<file path="config.mk">
export PLATFORM = asap7
export DESIGN_NAME = spi_master_data_path
export DESIGN_NICKNAME = d
export VERILOG_FILES = /design/src/rtl/spi_master_data_path_pkg.sv /design/src/rtl/spi_master_data_path_sclk_gen.sv /design/src/rtl/spi_master_data_path.sv
export SDC_FILE = /design/constraint.sdc
export NUM_CORES = 1
export LEC_CHECK = 0
export ABC_CLOCK_PERIOD_IN_PS = 1005
export BUFFER_PORTS_ARGS = -buffer_cell BUFx2_ASAP7_75t_R
export CAP_MARGIN = 30
export CORE_MARGIN = 0.5
export CORE_UTILIZATION = 50
export CORNER = WC
export DETAILED_ROUTE_END_ITERATION = 7
export PLACE_DENSITY = 0.79
export SLEW_MARGIN = 5
export SYNTH_ARGS = -nofsm -noshare
export SYNTH_HDL_FRONTEND = slang
export SYNTH_SLANG_ARGS = --single-unit
</file>
<file path="constraint.sdc">
# times in ps, capacitances in fF
create_clock -name clk -period 1005 [get_ports clk]
set_clock_uncertainty 10 [all_clocks]
set_input_delay 100.5 -clock clk [delete_from_list [all_inputs] [get_ports clk]]
set_output_delay 100.5 -clock clk [all_outputs]
set_load 2 [all_outputs]
</file>
<file path="src/rtl/spi_master_data_path_pkg.sv">
// Shared definitions for the SPI master data path.
// Holds lane-mode encodings, frame field widths, status bit indices, the
// frame FSM state type and small helpers that turn a lane mode into lane
// width, lane mask and per-phase sclk cycle counts.
package spi_master_data_path_pkg;

  typedef enum logic [1:0] {
    MODE_ILLEGAL = 2'b00,
    MODE_X1      = 2'b01,
    MODE_X2      = 2'b10,
    MODE_X4      = 2'b11
  } spi_mode_e;

  localparam int ADDR_W       = 20;
  localparam int STAT_W       = 4;
  localparam int DATA_W       = 16;
  localparam int GAP_BITS     = 8;
  localparam int FRAME_W      = ADDR_W + STAT_W + GAP_BITS + DATA_W;
  // Wide enough for the longest single-word frame (49 sclk cycles at 1 lane).
  localparam int CNT_W        = 6;
  localparam int MIN_HALF_DIV = 4;

  localparam int STAT_WRITE = 2;
  localparam int STAT_BURST = 1;

  typedef enum logic [2:0] {
    ST_IDLE,
    ST_LEAD,
    ST_ADDR,
    ST_STAT,
    ST_GAP,
    ST_DATA,
    ST_TAIL,
    ST_GUARD
  } state_e;

  // log2 of the lane count.
  function automatic int unsigned lane_shift(spi_mode_e m);
    case (m)
      MODE_X2: return 1;
      MODE_X4: return 2;
      default: return 0;
    endcase
  endfunction

  // Number of bits moved per sclk cycle.
  function automatic logic [2:0] lane_width(spi_mode_e m);
    case (m)
      MODE_X2: return 3'd2;
      MODE_X4: return 3'd4;
      default: return 3'd1;
    endcase
  endfunction

  function automatic logic [3:0] lane_mask(spi_mode_e m);
    case (m)
      MODE_X2: return 4'b0011;
      MODE_X4: return 4'b1111;
      default: return 4'b0001;
    endcase
  endfunction

  // Last value of the per-phase sclk cycle counter (cycles - 1).
  function automatic logic [CNT_W-1:0] phase_last(state_e s, spi_mode_e m);
    int unsigned sh;
    sh = lane_shift(m);
    case (s)
      ST_ADDR: return CNT_W'((ADDR_W >> sh) - 1);
      ST_STAT: return CNT_W'((STAT_W >> sh) - 1);
      ST_GAP:  return CNT_W'((GAP_BITS >> sh) - 1);
      ST_DATA: return CNT_W'((DATA_W >> sh) - 1);
      default: return '0;
    endcase
  endfunction

endpackage

</file>
<file path="src/rtl/spi_master_data_path_sclk_gen.sv">
// sclk half-period divider.
// While i_en is high, sclk toggles every i_half clk cycles, starting low for
// one full half-period. o_rise/o_fall are single-cycle strobes asserted in
// the clk cycle just before sclk goes high/low, so logic acting on them
// updates on the same clk edge as sclk itself. i_gate forces the visible
// sclk low without disturbing the internal timing.
//   clk, reset_n : clock, async active-low reset
//   i_en         : run the divider (cleared -> counter and sclk return to 0)
//   i_gate       : allow sclk onto o_sclk
//   i_half       : half-period in clk cycles (already clamped by the caller)
//   o_sclk       : gated serial clock
//   o_rise/o_fall: edge strobes of the internal sclk
module spi_sclk_gen #(
  parameter int DIV_W = 8
) (
  input  logic             clk,
  input  logic             reset_n,
  input  logic             i_en,
  input  logic             i_gate,
  input  logic [DIV_W-1:0] i_half,
  output logic             o_sclk,
  output logic             o_rise,
  output logic             o_fall
);

  logic [DIV_W-1:0] r_cnt;
  logic             r_sclk;
  logic             w_tick;

  assign w_tick = i_en && (r_cnt == i_half - DIV_W'(1));

  // NOTE: clocked state uses non-blocking assignments so every flop samples
  // the pre-edge values of the others, independent of statement order.
  always_ff @(posedge clk or negedge reset_n) begin
    if (!reset_n) begin
      r_cnt  <= '0;
      r_sclk <= 1'b0;
    end else if (!i_en) begin
      r_cnt  <= '0;
      r_sclk <= 1'b0;
    end else if (w_tick) begin
      r_cnt  <= '0;
      r_sclk <= ~r_sclk;
    end else begin
      r_cnt  <= r_cnt + DIV_W'(1);
    end
  end

  assign o_rise = w_tick && !r_sclk;
  assign o_fall = w_tick &&  r_sclk;
  assign o_sclk = r_sclk && i_gate;

endmodule

</file>
<file path="src/rtl/spi_master_data_path.sv">
// SPI master frame data path.
// A frame is: LEAD half-period, ADDR (20 bits), STAT (4 bits), GAP (8 zero
// bits), DATA (16 bits), one TAIL sclk cycle, and optionally further
// DATA+TAIL words for bursts, then a GUARD of two half-periods with cs_n high.
// Bits leave LSB first on 1, 2 or 4 lanes; mosi changes with sclk rising
// and the slave samples on the falling edge; miso is sampled on falling edges.
//   clk, reset_n      : clock, async active-low reset
//   start             : launch request, honoured only in IDLE
//   spi_mode          : lane width (01/10/11), 00 rejected with err
//   half_div          : sclk half-period in clk cycles (min 4)
//   addr_i/status_i   : frame header; status_i[2]=write, [1]=burst
//   wdata_i           : write word, captured at start and per burst word
//   burst_more        : during TAIL of a burst, request another word
//   busy, wdata_req   : frame active / wdata_i captured pulse
//   rdata_o/rdata_valid: last read word and its update pulse
//   done, err         : frame finished / start rejected pulses
//   sclk, cs_n, mosi  : SPI outputs; miso: SPI input (2-flop synchronised)
module spi_master_data_path
  import spi_master_data_path_pkg::*;
#(
  parameter int DIV_W = 8
) (
  input  logic              clk,
  input  logic              reset_n,
  input  logic              start,
  input  logic [1:0]        spi_mode,
  input  logic [DIV_W-1:0]  half_div,
  input  logic [ADDR_W-1:0] addr_i,
  input  logic [STAT_W-1:0] status_i,
  input  logic [DATA_W-1:0] wdata_i,
  input  logic              burst_more,
  output logic              busy,
  output logic              wdata_req,
  output logic [DATA_W-1:0] rdata_o,
  output logic              rdata_valid,
  output logic              done,
  output logic              err,
  output logic              sclk,
  output logic              cs_n,
  output logic [3:0]        mosi,
  input  logic [3:0]        miso
);

  state_e             r_state;
  state_e             w_next;
  spi_mode_e          r_mode;
  logic [DIV_W-1:0]   r_half;
  logic               r_write;
  logic               r_burst;
  logic [FRAME_W-1:0] r_sh;
  logic [FRAME_W-1:0] w_src;
  logic [3:0]         r_mosi;
  logic [CNT_W-1:0]   r_cyc;
  logic [DATA_W-1:0]  r_rx;
  logic [DATA_W-1:0]  r_rdata;
  logic [3:0]         r_miso_meta;
  logic [3:0]         r_miso_sync;
  logic               r_err;
  logic               r_wdata_req;
  logic               r_done;
  logic               r_rdata_valid;

  logic               w_rise;
  logic               w_fall;
  logic               w_gen_en;
  logic               w_sclk_gate;
  logic               w_start_ok;
  logic               w_start_bad;
  logic               w_last;
  logic               w_load_word;
  logic [DATA_W-1:0]  w_start_word;
  logic [DATA_W-1:0]  w_burst_word;

  spi_sclk_gen #(.DIV_W(DIV_W)) u_sclk_gen (
    .clk     (clk),
    .reset_n (reset_n),
    .i_en    (w_gen_en),
    .i_gate  (w_sclk_gate),
    .i_half  (r_half),
    .o_sclk  (sclk),
    .o_rise  (w_rise),
    .o_fall  (w_fall)
  );

  assign w_start_ok  = start && (r_state == ST_IDLE) && (spi_mode != MODE_ILLEGAL);
  assign w_start_bad = start && (r_state == ST_IDLE) && (spi_mode == MODE_ILLEGAL);
  assign w_last      = (r_cyc == '0);

  // Read frames shift zeros out during DATA.
  assign w_start_word = status_i[STAT_WRITE] ? wdata_i : '0;
  assign w_burst_word = r_write ? wdata_i : '0;

  // A burst continuation reloads the shifter on the same rise that starts
  // the next DATA word, so its first lane bits go out immediately.
  assign w_load_word = (r_state == ST_TAIL) && (w_next == ST_DATA);
  assign w_src       = w_load_word ? FRAME_W'(w_burst_word) : r_sh;

  // State register; async reset returns to IDLE so cs_n rises at once.
  always_ff @(posedge clk or negedge reset_n) begin
    if (!reset_n) r_state <= ST_IDLE;
    else          r_state <= w_next;
  end

  // Next-state logic: every phase change happens on an sclk rise strobe.
  // NOTE: every combinational output gets a default first so no path
  // leaves it unassigned, which would otherwise infer a latch.
  always_comb begin
    w_next = r_state;
    case (r_state)
      ST_IDLE:  if (w_start_ok)         w_next = ST_LEAD;
      ST_LEAD:  if (w_rise)             w_next = ST_ADDR;
      ST_ADDR:  if (w_rise && w_last)   w_next = ST_STAT;
      ST_STAT:  if (w_rise && w_last)   w_next = ST_GAP;
      ST_GAP:   if (w_rise && w_last)   w_next = ST_DATA;
      ST_DATA:  if (w_rise && w_last)   w_next = ST_TAIL;
      ST_TAIL:  if (w_rise)             w_next = (r_burst && burst_more) ? ST_DATA : ST_GUARD;
      ST_GUARD: if (w_rise)             w_next = ST_IDLE;
      default:                          w_next = ST_IDLE;
    endcase
  end

  // Output decode from the current state.
  always_comb begin
    busy        = (r_state != ST_IDLE);
    cs_n        = (r_state == ST_IDLE) || (r_state == ST_GUARD);
    w_gen_en    = (r_state != ST_IDLE);
    // GUARD keeps the divider running to time its two half-periods, but
    // sclk must stay low on the wire.
    w_sclk_gate = !((r_state == ST_IDLE) || (r_state == ST_GUARD));
    mosi        = '0;
    if (r_state inside {ST_ADDR, ST_STAT, ST_GAP, ST_DATA, ST_TAIL}) mosi = r_mosi;
  end

  always_ff @(posedge clk or negedge reset_n) begin
    if (!reset_n) begin
      r_miso_meta <= '0;
      r_miso_sync <= '0;
    end else begin
      r_miso_meta <= miso;
      r_miso_sync <= r_miso_meta;
    end
  end

  always_ff @(posedge clk or negedge reset_n) begin
    if (!reset_n) begin
      r_mode        <= MODE_X1;
      r_half        <= DIV_W'(MIN_HALF_DIV);
      r_write       <= 1'b0;
      r_burst       <= 1'b0;
      r_sh          <= '0;
      r_mosi        <= '0;
      r_cyc         <= '0;
      r_rx          <= '0;
      r_rdata       <= '0;
      r_err         <= 1'b0;
      r_wdata_req   <= 1'b0;
      r_done        <= 1'b0;
      r_rdata_valid <= 1'b0;
    end else begin
      r_err         <= w_start_bad;
      r_wdata_req   <= w_start_ok || w_load_word;
      r_done        <= (r_state == ST_GUARD) && (w_next == ST_IDLE);
      r_rdata_valid <= 1'b0;

      if (w_start_ok) begin
        r_mode  <= spi_mode_e'(spi_mode);
        r_half  <= (half_div < DIV_W'(MIN_HALF_DIV)) ? DIV_W'(MIN_HALF_DIV) : half_div;
        r_write <= status_i[STAT_WRITE];
        r_burst <= status_i[STAT_BURST];
        r_sh    <= {w_start_word, {GAP_BITS{1'b0}}, status_i, addr_i};
        r_mosi  <= '0;
      end else if (w_rise && (r_state != ST_GUARD)) begin
        // Once the header and word are consumed the shifter holds zeros,
        // which is exactly what TAIL drives.
        r_mosi <= w_src[3:0] & lane_mask(r_mode);
        r_sh   <= w_src >> lane_width(r_mode);
      end

      if (w_rise) begin
        if (w_next != r_state) r_cyc <= phase_last(w_next, r_mode);
        else                   r_cyc <= r_cyc - CNT_W'(1);
      end

      // Lanes enter at the top and move down, so the first-received lanes
      // end up at bits 0..w-1 after a full word.
      if (w_fall && !r_write) begin
        if (r_state == ST_DATA) begin
          case (r_mode)
            MODE_X2: r_rx <= {r_miso_sync[1:0], r_rx[DATA_W-1:2]};
            MODE_X4: r_rx <= {r_miso_sync,      r_rx[DATA_W-1:4]};
            default: r_rx <= {r_miso_sync[0],   r_rx[DATA_W-1:1]};
          endcase
        end else if (r_state == ST_TAIL) begin
          r_rdata       <= r_rx;
          r_rdata_valid <= 1'b1;
        end
      end
    end
  end

  assign err         = r_err;
  assign wdata_req   = r_wdata_req;
  assign done        = r_done;
  assign rdata_valid = r_rdata_valid;
  assign rdata_o     = r_rdata;

endmodule

</file>
==> reports/results.txt, run 1 <==
Area of the mapped netlist: 118.4 sq um
Top cells by count, synth: 126 x DFFASRHQNx1, 95 x AO21x1, 94 x INVx1, 82 x NAND2x1, 80 x OA21x2
Worst path max stage delay: 150 ps
CP max stage cell: DFFASRHQNx1
Vias in the first global route: 7972
Worst setup SP type: flop
Vias per cell: 7.522
Die area: 268.7 sq um
Reg2Reg Setup Slack: 178 ps
Share of the synthesized area in the top cell type: 40.32%
Clock Sinks: 126
Synthesized instance count: 882
Crit Path Max Fanout: 15
Synth Flop Type: DFFASRHQNx1
Setup bufs post-CTS: 0
Buf/Inv on CP: 0
Area of the multi-input gates: 60.40 sq um
Hold EP: r_sh[37]
Crit-path leading delay family: simple AND/OR/NAND/NOR gates
H-Tree Depth: 4
Final Hold Vio Count: 0
Gr usage total: 11.66%
Synth async-reset ratio: 100.0%
Vias: 9026
Worst Tran Pin Value: 243.1 ps
Max Cap Viol: 0
Gr ovfl total: 0
Fin crit share: 82.29%
Setup CP Type: reg2reg
Wire per inst: 2.102 microns
Crit end category: flop
Reg2reg path depth: 10
Antenna-violating nets left: 0
Syn Area/Cell: 0.1343 sq um
Placed inst area: 128.6 sq um
Drt first-iter violations: 330
Reg2reg start: r_state[0]
Worst skew pair latency: 126 ps
Netlist cell types: 45
CTS clock-pin slew for the worst setup and hold paths: 22 ps
Worst setup path startpoint: r_state[0]
Synth area leader: DFFASRHQNx1
Setup TNS: 0 ps
Pin count of the biggest net entering global routing: 89
Minimum clock period: 827.0 ps
YS warnings: 1
FILL cells: 1184
Peak supply drop: 0.0008172 V
First-pass GRT wire length: 3993 microns
Share of layout cells above drive strength 1: 32.08%
IO buf count: 84
Maximum clock insertion buffer count: 2
Final Max Tran Viols: 0
Hold WC Path Type: in2reg
Diode count: 0
Final nets: 1133
Total Wirelength: 2522 microns
Pre-CTS setup slack: 196.1 ps
Most frequent cell after synthesis: DFFASRHQNx1
HPWL after DPL: 1755 microns
Total CTS buffers: 17
Rows: 56
Worst R2R End: r_sh[12]
IO Count: 85
Synthesized flop and latch total: 126
Core ar.: 231.9 sq um
Post-layout util: 58.53%
Area grow syn2layout: 14.59%
Setup slack after layout: 178.0 ps
Cell count of the worst hold path: 2
Worst-path cell chain: NAND3x2 > OAI21x1 > OR3x1 > OR4x1 > OR3x1 > NAND2x1 > OAI21x1 > AO221x1 > OA211x2 > AO21x1
DRC: 0
Seq/Total Area, Yosys: 40.32%
Placed Instances: 1140
Initial Util: 51.08%
TritonCTS clock tree: done
FF+latch area: 47.76 sq um
Worst Hold Launch: wdata_i[5]
Status: finished clean
Pre-Repair DR Iteration Count: 4
Chip width: 16.39 microns
Fin area: 135.7 sq um
Fmax: 1209 MHz
Placer Congestion: 0.5815
Post-route insts no fill: 1200
RSZ-0062 raised after global routing: false
Max-Slew Margin vs Limit: 24.04%
WP data arrival: 930 ps
Req. time, crit path: 1108 ps
Synth area leaders: DFFASRHQNx1 40%, AO21x1 7.0%, OA21x2 6.9%, NAND2x1 6.1%, BUFx2 4.4%
Buffer type at the clock tree root: BUFx4
Setup violators final: 0
Die height: 16.39 microns
Cell Pwr Density: 1566 mW/mm^2
Static leakage: 1695 nW
[cells by family (layout without fill, tap and decap cells)]
family / Yosys count / after routing / synth area share [%]
buffers and inverters: 174 / 255 / 8.641
other: 1 / 126 / 0.03693
XOR/XNOR: 13 / 13 / 1.785
flip-flops: 126 / 126 / 40.32
AO/OA/AOI/OAI: 321 / 321 / 30.05
AND/OR/NAND/NOR: 247 / 247 / 19.17
[how the worst max path moves through the flow]
stage	cells past startpoint	slack, ps	endpoint
2_1_floorplan	11	331	r_sh[11]
3_3_place_gp	10	213	r_sh[12]
3_5_place_dp	10	196	r_sh[12]
4_1_cts	10	189	r_sh[12]
5_1_grt	10	154	r_sh[12]
6_report	10	178	r_sh[12]
[stage by stage]
| step | hold slack, ps | power (mW) |
|---|---|---|
| 6_report | 4.819 | 0.2126 |
| 5_1_grt | 0.09616 | 0.2179 |
| 4_1_cts | 0.1731 | 0.2125 |
| 3_5_place_dp | 58.49 | 0.09023 |
| 3_3_place_gp | 59.06 | 0.09021 |
| 2_1_floorplan | 47.66 | 0.08391 |
[routing by layer]
layer,up-vias,routed length [microns],global-route usage (%)
M1,3329,-,-
M2,4950,911,29.28
M3,688,1254,23.08
M4,59,310,2.617
M5,0,46,2.310
M6,0,0,0
M7,-,0,0
[cells in the final DEF (no fill, tap or decap), types with 3 or more instances in the layout]
master / instances
AND2x2: 31
AND3x1: 43
AND4x1: 6
AO21x1: 95
AO221x1: 11
AO222x2: 5
AO22x1: 7
AO32x1: 17
AOI211x1: 3
AOI21x1: 22
AOI221x1: 3
AOI22x1: 5
BUFx10: 19
BUFx2: 128
DFFASRHQNx1: 126
INVx1: 92
INVx4: 3
INVx5: 3
NAND2x1: 82
NOR2x1: 23
OA211x2: 36
OA21x2: 80
OA22x2: 6
OAI21x1: 17
OAI22x1: 10
OR2x2: 7
OR3x1: 37
OR4x1: 8
TIEHIx1: 126
XNOR2x2: 9
[cell type report]
cell class                      count  share of cell area (%)
Multi-Input combinational cell    581                   44.51
Sequential cell                   126                   35.19
Timing Repair Buffer              129                   7.047
Tie cell                          126                   4.061
Inverter                           94                   3.051
Clock buffer                       22                   3.040
Tap cell                          112                   2.406
Clock inverter                     10                  0.6983
[flip-flops by register name (all words and copies together) (netlist names), 2 cells and up]
signal,count
r_cyc,6
r_half,8
r_miso_meta,4
r_miso_sync,4
r_mode,2
r_mosi,4
r_rx,16
r_sh,48
r_state,3
rdata_o,16
u_sclk_gen.r_cnt,8
[what timing repair did]
action / CTS / global route
gates resized for setup: 0 / 0
hold endpoints to repair: 56 / 7
hold buffers: 24 / 4
[where the power goes]
| group | switching, mW | leakage, nW | internal, mW |
|---|---|---|---|
| logic | 0.00718 | 1310 | 0.00398 |
| registers | 0.000124 | 285 | 0.0771 |
| clock network | 0.0520 | 100 | 0.0706 |
| total | 0.0593 | 1700 | 0.152 |
No activity file was read; power rests on OpenSTA's default activity.
==> run 2: changes to the inputs <==
--- a/config.mk
+++ b/config.mk
@@ -5,14 +5,14 @@
 export SDC_FILE = /design/constraint.sdc
 export NUM_CORES = 1
 export LEC_CHECK = 0
-export ABC_CLOCK_PERIOD_IN_PS = 1005
+export ABC_CLOCK_PERIOD_IN_PS = 740
 export BUFFER_PORTS_ARGS = -buffer_cell BUFx2_ASAP7_75t_R
 export CAP_MARGIN = 30
 export CORE_MARGIN = 0.5
 export CORE_UTILIZATION = 50
 export CORNER = WC
 export DETAILED_ROUTE_END_ITERATION = 7
-export PLACE_DENSITY = 0.79
+export PLACE_DENSITY = 0.81
 export SLEW_MARGIN = 5
 export SYNTH_ARGS = -nofsm -noshare
 export SYNTH_HDL_FRONTEND = slang
==> constraint.sdc (replaced) <==
# times in ps, capacitances in fF
create_clock -name clk -period 740 [get_ports clk]
set_clock_uncertainty 10 [all_clocks]
set_input_delay 74 -clock clk [delete_from_list [all_inputs] [get_ports clk]]
set_output_delay 74 -clock clk [all_outputs]
set_load 2 [all_outputs]
==> reports/results.txt, run 2 (synthesis gave the netlist of run 1 again) <==
Status: finished clean
Hold WC Path Type: in2reg
Area grow syn2layout: 19.62%
RSZ-0062 raised after global routing: false
Drt first-iter violations: 355
Wire per inst: 2.083 microns
Final Max Tran Viols: 0
Gr usage total: 12.13%
Max Cap Viol: 0
Total power: 0.2987 mW
Die height: 16.39 microns
Gr ovfl total: 0
Vias in the first global route: 8424
Share of power burned in registers: 35.2%
M3 Track Usage GR: 24.53%
Setup CP Type: reg2reg
Share of layout cells above drive strength 1: 36.29%
Minimum clock period: 724.7 ps
IO buf count: 84
Final nets: 1205
Clock Sinks: 126
Fmax: 1380 MHz
Setup TNS: 0 ps
IO Count: 85
GR Layer Usage M2: 29.05%
Static leakage: 1797 nW
Pre-Repair DR Iteration Count: 4
Most crowded layer after global routing: M2
Initial Util: 51.08%
Logic pwr share: 6.8%
Placed Instances: 1159
Most common cell after layout, fill and taps aside: BUFx2
CTS resizes: 0
Buffer type at the clock tree root: BUFx4
Most frequent cells in the layout: 190 x BUFx2, 126 x DFFASRHQNx1, 126 x TIEHIx1, 95 x AO21x1, 92 x INVx1
Maximum clock insertion buffer count: 2
M4 Usage GRT: 3.888%
Die area: 268.7 sq um
Cell Pwr Density: 2108 mW/mm^2
Crit end category: flop
Clock power share: 58.0%
Antenna-violating nets left: 0
Total CTS buffers: 17
Post-route insts no fill: 1272
Rows: 56
Crit Path Max Fanout: 19
DRC: 0
Register ranked first by flip-flop count: r_sh
Worst skew pair latency: 124 ps
Core ar.: 231.9 sq um
Peak supply drop: 0.001953 V
Chip width: 16.39 microns
Final Hold Vio Count: 0
CTS clock-pin slew for the worst setup and hold paths: 24 ps
Placer Congestion: 0.5726
Fin area: 141.7 sq um
WP data arrival: 826 ps
Req. time, crit path: 841 ps
Setup violators final: 0
H-Tree Depth: 4
Placed inst area: 130.0 sq um
Vias: 9536
Vias per cell: 7.497
First-pass GRT wire length: 4169 microns
Number of flip-flops in the largest register: 48
HPWL after DPL: 1814 microns
Switching Fraction: 28.30%
Total Wirelength: 2649 microns
Max-Slew Margin vs Limit: 28.77%
Pin count of the biggest net entering global routing: 64
NetSw: 0.08453 mW
Diode count: 0
Worst Tran Pin Value: 227.9 ps
TritonCTS clock tree: done
FILL cells: 1162
Fin crit share: 97.93%
Worst setup SP type: flop
Internal power: 0.2124 mW
-- run 2: cell count changes in the layout (fill, tap and decap cells not counted), sizes merged --
| cell | before | now |
|---|---|---|
| CKINVDC | 0 | 2 |
| BUF | 151 | 222 |
| INV | 104 | 103 |
-- run 2: what timing repair did --
item                                    in CTS  in global routing
hold buffers                                74                  6
endpoints found under the setup margin       0                  2
setup buffers                                0                  1
endpoints found under the hold margin      108                  8
-- run 2: power groups by stage --
stage	sequential [mW]	clock, mW	combinational (mW)
after floorplan	0.108	0	0.00581
after global placement	0.108	0	0.0145
after detailed placement	0.108	0	0.0145
after CTS	0.105	0.174	0.0194
after global routing	0.105	0.180	0.0215
final	0.105	0.173	0.0203
-- run 2: area by class of cell --
type                    count  area, sq um  share of cell area [%]
well taps                 112        3.266                   2.305
flip-flops and latches    126        47.76                   33.71
clock inverters            11        1.575                   1.111
repair buffers            201        14.84                   10.48
clock buffers              21        4.184                   2.953
inverters                  94        4.141                   2.922
tie cells                 126        5.511                   3.890
multi-input cells         581        60.40                   42.63
-- run 2: critical path, cell delays in order (launching register included) --
cell,delay [ps]
DFFASRHQNx1,127
AND5x2,75
XNOR2x1,41
OR3x1,52
OR4x1,65
BUFx2,52
OR3x1,59
AND2x2,76
BUFx2,73
AO222x2,72
-- run 2: through the flow --
step                      hold WS, ps  worst slack (ps)  utilization (%)
final                           6.393             15.30            61.10
after CTS                     0.07436             18.06            60.88
after global placement          58.71             37.43            56.07
after detailed placement        58.45             26.92            56.07
after floorplan                 21.16             66.36                -
after global routing          0.03510             4.026            61.10
-- run 2: worst paths after layout --
path	start	endpoint	slack, ps	cells after the start
max	r_half[2]	r_sh[35]	15	9
min reg2reg	r_miso_meta[3]	r_miso_sync[3]	58	1
max reg2reg	r_half[2]	r_sh[35]	15	9
min	wdata_i[4]	r_sh[36]	6	3
min in group asynchronous	reset_n	r_sh[1]	14	3
max in group asynchronous	reset_n	r_sh[19]	533	4
-- run 2: routing by layer --
metal | part of all wire [%] | vias up | routed length [microns]
M7 | 0 | - | 0
M6 | 0 | 0 | 0
M5 | 1.4 | 2 | 37
M4 | 14 | 64 | 375
M3 | 50 | 790 | 1337
M2 | 34 | 5208 | 898
M1 | - | 3472 | -
==> run 3: changes to the inputs <==
--- a/config.mk
+++ b/config.mk
@@ -7,10 +7,10 @@
 export LEC_CHECK = 0
 export ABC_CLOCK_PERIOD_IN_PS = 740
 export BUFFER_PORTS_ARGS = -buffer_cell BUFx2_ASAP7_75t_R
-export CAP_MARGIN = 30
 export CORE_MARGIN = 0.5
 export CORE_UTILIZATION = 50
 export CORNER = WC
+export CTS_BUF_LIST = BUFx16f_ASAP7_75t_R
 export DETAILED_ROUTE_END_ITERATION = 7
 export PLACE_DENSITY = 0.81
 export SLEW_MARGIN = 5
==> reports/results.txt, run 3 (synthesis gave the netlist of run 1 again) <==
Final Max Tran Viols: 0
Vias: 9235
Worst-path cell chain: AND5x2 > XNOR2x1 > OR3x1 > OR4x1 > BUFx2 > OR3x1 > AND2x2 > BUFx2 > AO222x2
IO Count: 85
Drt first-iter violations: 334
Worst path max stage delay: 119 ps
Chip width: 16.39 microns
HPWL after DPL: 1814 microns
Gr usage total: 11.87%
Clock Sinks: 126
Max-Slew Margin vs Limit: 24.70%
Rows: 56
CTS resizes: 0
Core ar.: 231.9 sq um
Die height: 16.39 microns
Max Cap Viol: 0
Status: finished clean
Req. time, crit path: 797 ps
Maximum clock insertion buffer count: 2
FILL cells: 1143
Diode count: 0
First-pass GRT wire length: 4062 microns
WP data arrival: 777 ps
Worst Tran Pin Value: 241.0 ps
Minimum clock period: 719.4 ps
Pin count of the biggest net entering global routing: 68
Setup violators final: 0
Worst setup SP type: flop
Worst hold slack: 4.513 ps
Area grow syn2layout: 16.28%
Hold WC Path Type: in2async
Wire per inst: 2.152 microns
Cell Pwr Density: 2425 mW/mm^2
Reg2Reg Setup Slack: 21 ps
Vias per cell: 7.715
RSZ-0062 raised after global routing: false
Setup TNS: 0 ps
Antenna-violating nets left: 0
CP max stage cell: DFFASRHQNx1
Initial Util: 51.08%
Most frequent cells in the layout: 126 x DFFASRHQNx1, 126 x TIEHIx1, 114 x BUFx2, 95 x AO21x1, 92 x INVx1
Number of flip-flops in the largest register: 48
Total Wirelength: 2576 microns
Crit end category: flop
Fmax: 1390 MHz
Vias in the first global route: 8173
Share of layout cells above drive strength 1: 31.89%
IO buf count: 84
Final Hold Vio Count: 0
Total CTS buffers: 17
Crit Path Max Fanout: 19
Buffer type at the clock tree root: BUFx16f
Static leakage: 1761 nW
CTS clock-pin slew for the worst setup and hold paths: 17 ps
Gr ovfl total: 0
DRC: 0
Reg2reg start: r_half[2]
Final nets: 1130
Reg2reg path depth: 9
Setup CP Type: reg2reg
Pre-Repair DR Iteration Count: 4
H-Tree Depth: 4
TritonCTS clock tree: done
Register ranked first by flip-flop count: r_sh
Worst R2R End: r_sh[35]
Peak supply drop: 0.001969 V
Placer Congestion: 0.5726
Fin crit share: 97.22%
Die area: 268.7 sq um
Worst skew pair latency: 83 ps
## run 3: per-stage QoR
stage	util [%]	instance area (sq um)	worst slack, ps	std cells	total power, mW
global placement	56.07	130.0	37.43	1159	0.1221
CTS	59.33	137.6	12.51	1195	0.3351
finish	59.40	137.7	20.57	1197	0.3340
floorplan	-	123.9	66.36	1007	0.1134
global route	59.40	137.7	7.107	1197	0.3424
detailed placement	56.07	130.0	26.92	1159	0.1221
## run 3: power breakdown
part	total (mW)	leakage, nW	switching (mW)	internal (mW)
Clock	0.213	143	0.0818	0.131
Combinational	0.0150	1330	0.00949	0.00415
Sequential	0.106	285	0.000163	0.105
## run 3: timing repair
action                                 CTS  global route
setup endpoints to repair                0             3
endpoints found under the hold margin    4             0
hold buffers                             4             0
setup buffers                            0             2
## run 3: worst max-delay path by stage
stage,from,to,slack [ps],cells past startpoint
floorplan,r_half[0],r_sh[11],66,11
global placement,r_half[2],r_sh[35],37,9
detailed placement,r_half[2],r_sh[35],27,9
CTS,r_half[2],r_sh[35],13,9
global route,r_half[2],r_sh[8],7,11
finish,r_half[2],r_sh[35],21,9
## run 3: metal layers
layer	GRT usage, %	up-vias	routed length [microns]
M1	-	3323	-
M2	28.51	5021	874
M3	23.70	829	1268
M4	4.036	62	386
M5	2.095	0	46
M6	0	0	0
M7	0	-	0
## run 3: worst max-delay path: cells and delay by family (launching register included)
family,cells,cell delay [ps]
buffers and inverters,2,126
xor gates and xnor gates,1,41
DFF,1,119
AOI/OAI and AO/OA,1,72
and+or+nand+nor,5,327
## run 3: cell type report
class | instances | area, sq um | share of cell area [%]
sequential | 126 | 47.76 | 34.68
multi-input combinational | 581 | 60.40 | 43.86
tie | 126 | 5.511 | 4.001
clock inverter | 15 | 1.808 | 1.313
inverter | 94 | 4.141 | 3.006
timing repair buffer | 126 | 9.390 | 6.817
tap | 112 | 3.266 | 2.371
clock buffer | 17 | 5.453 | 3.959
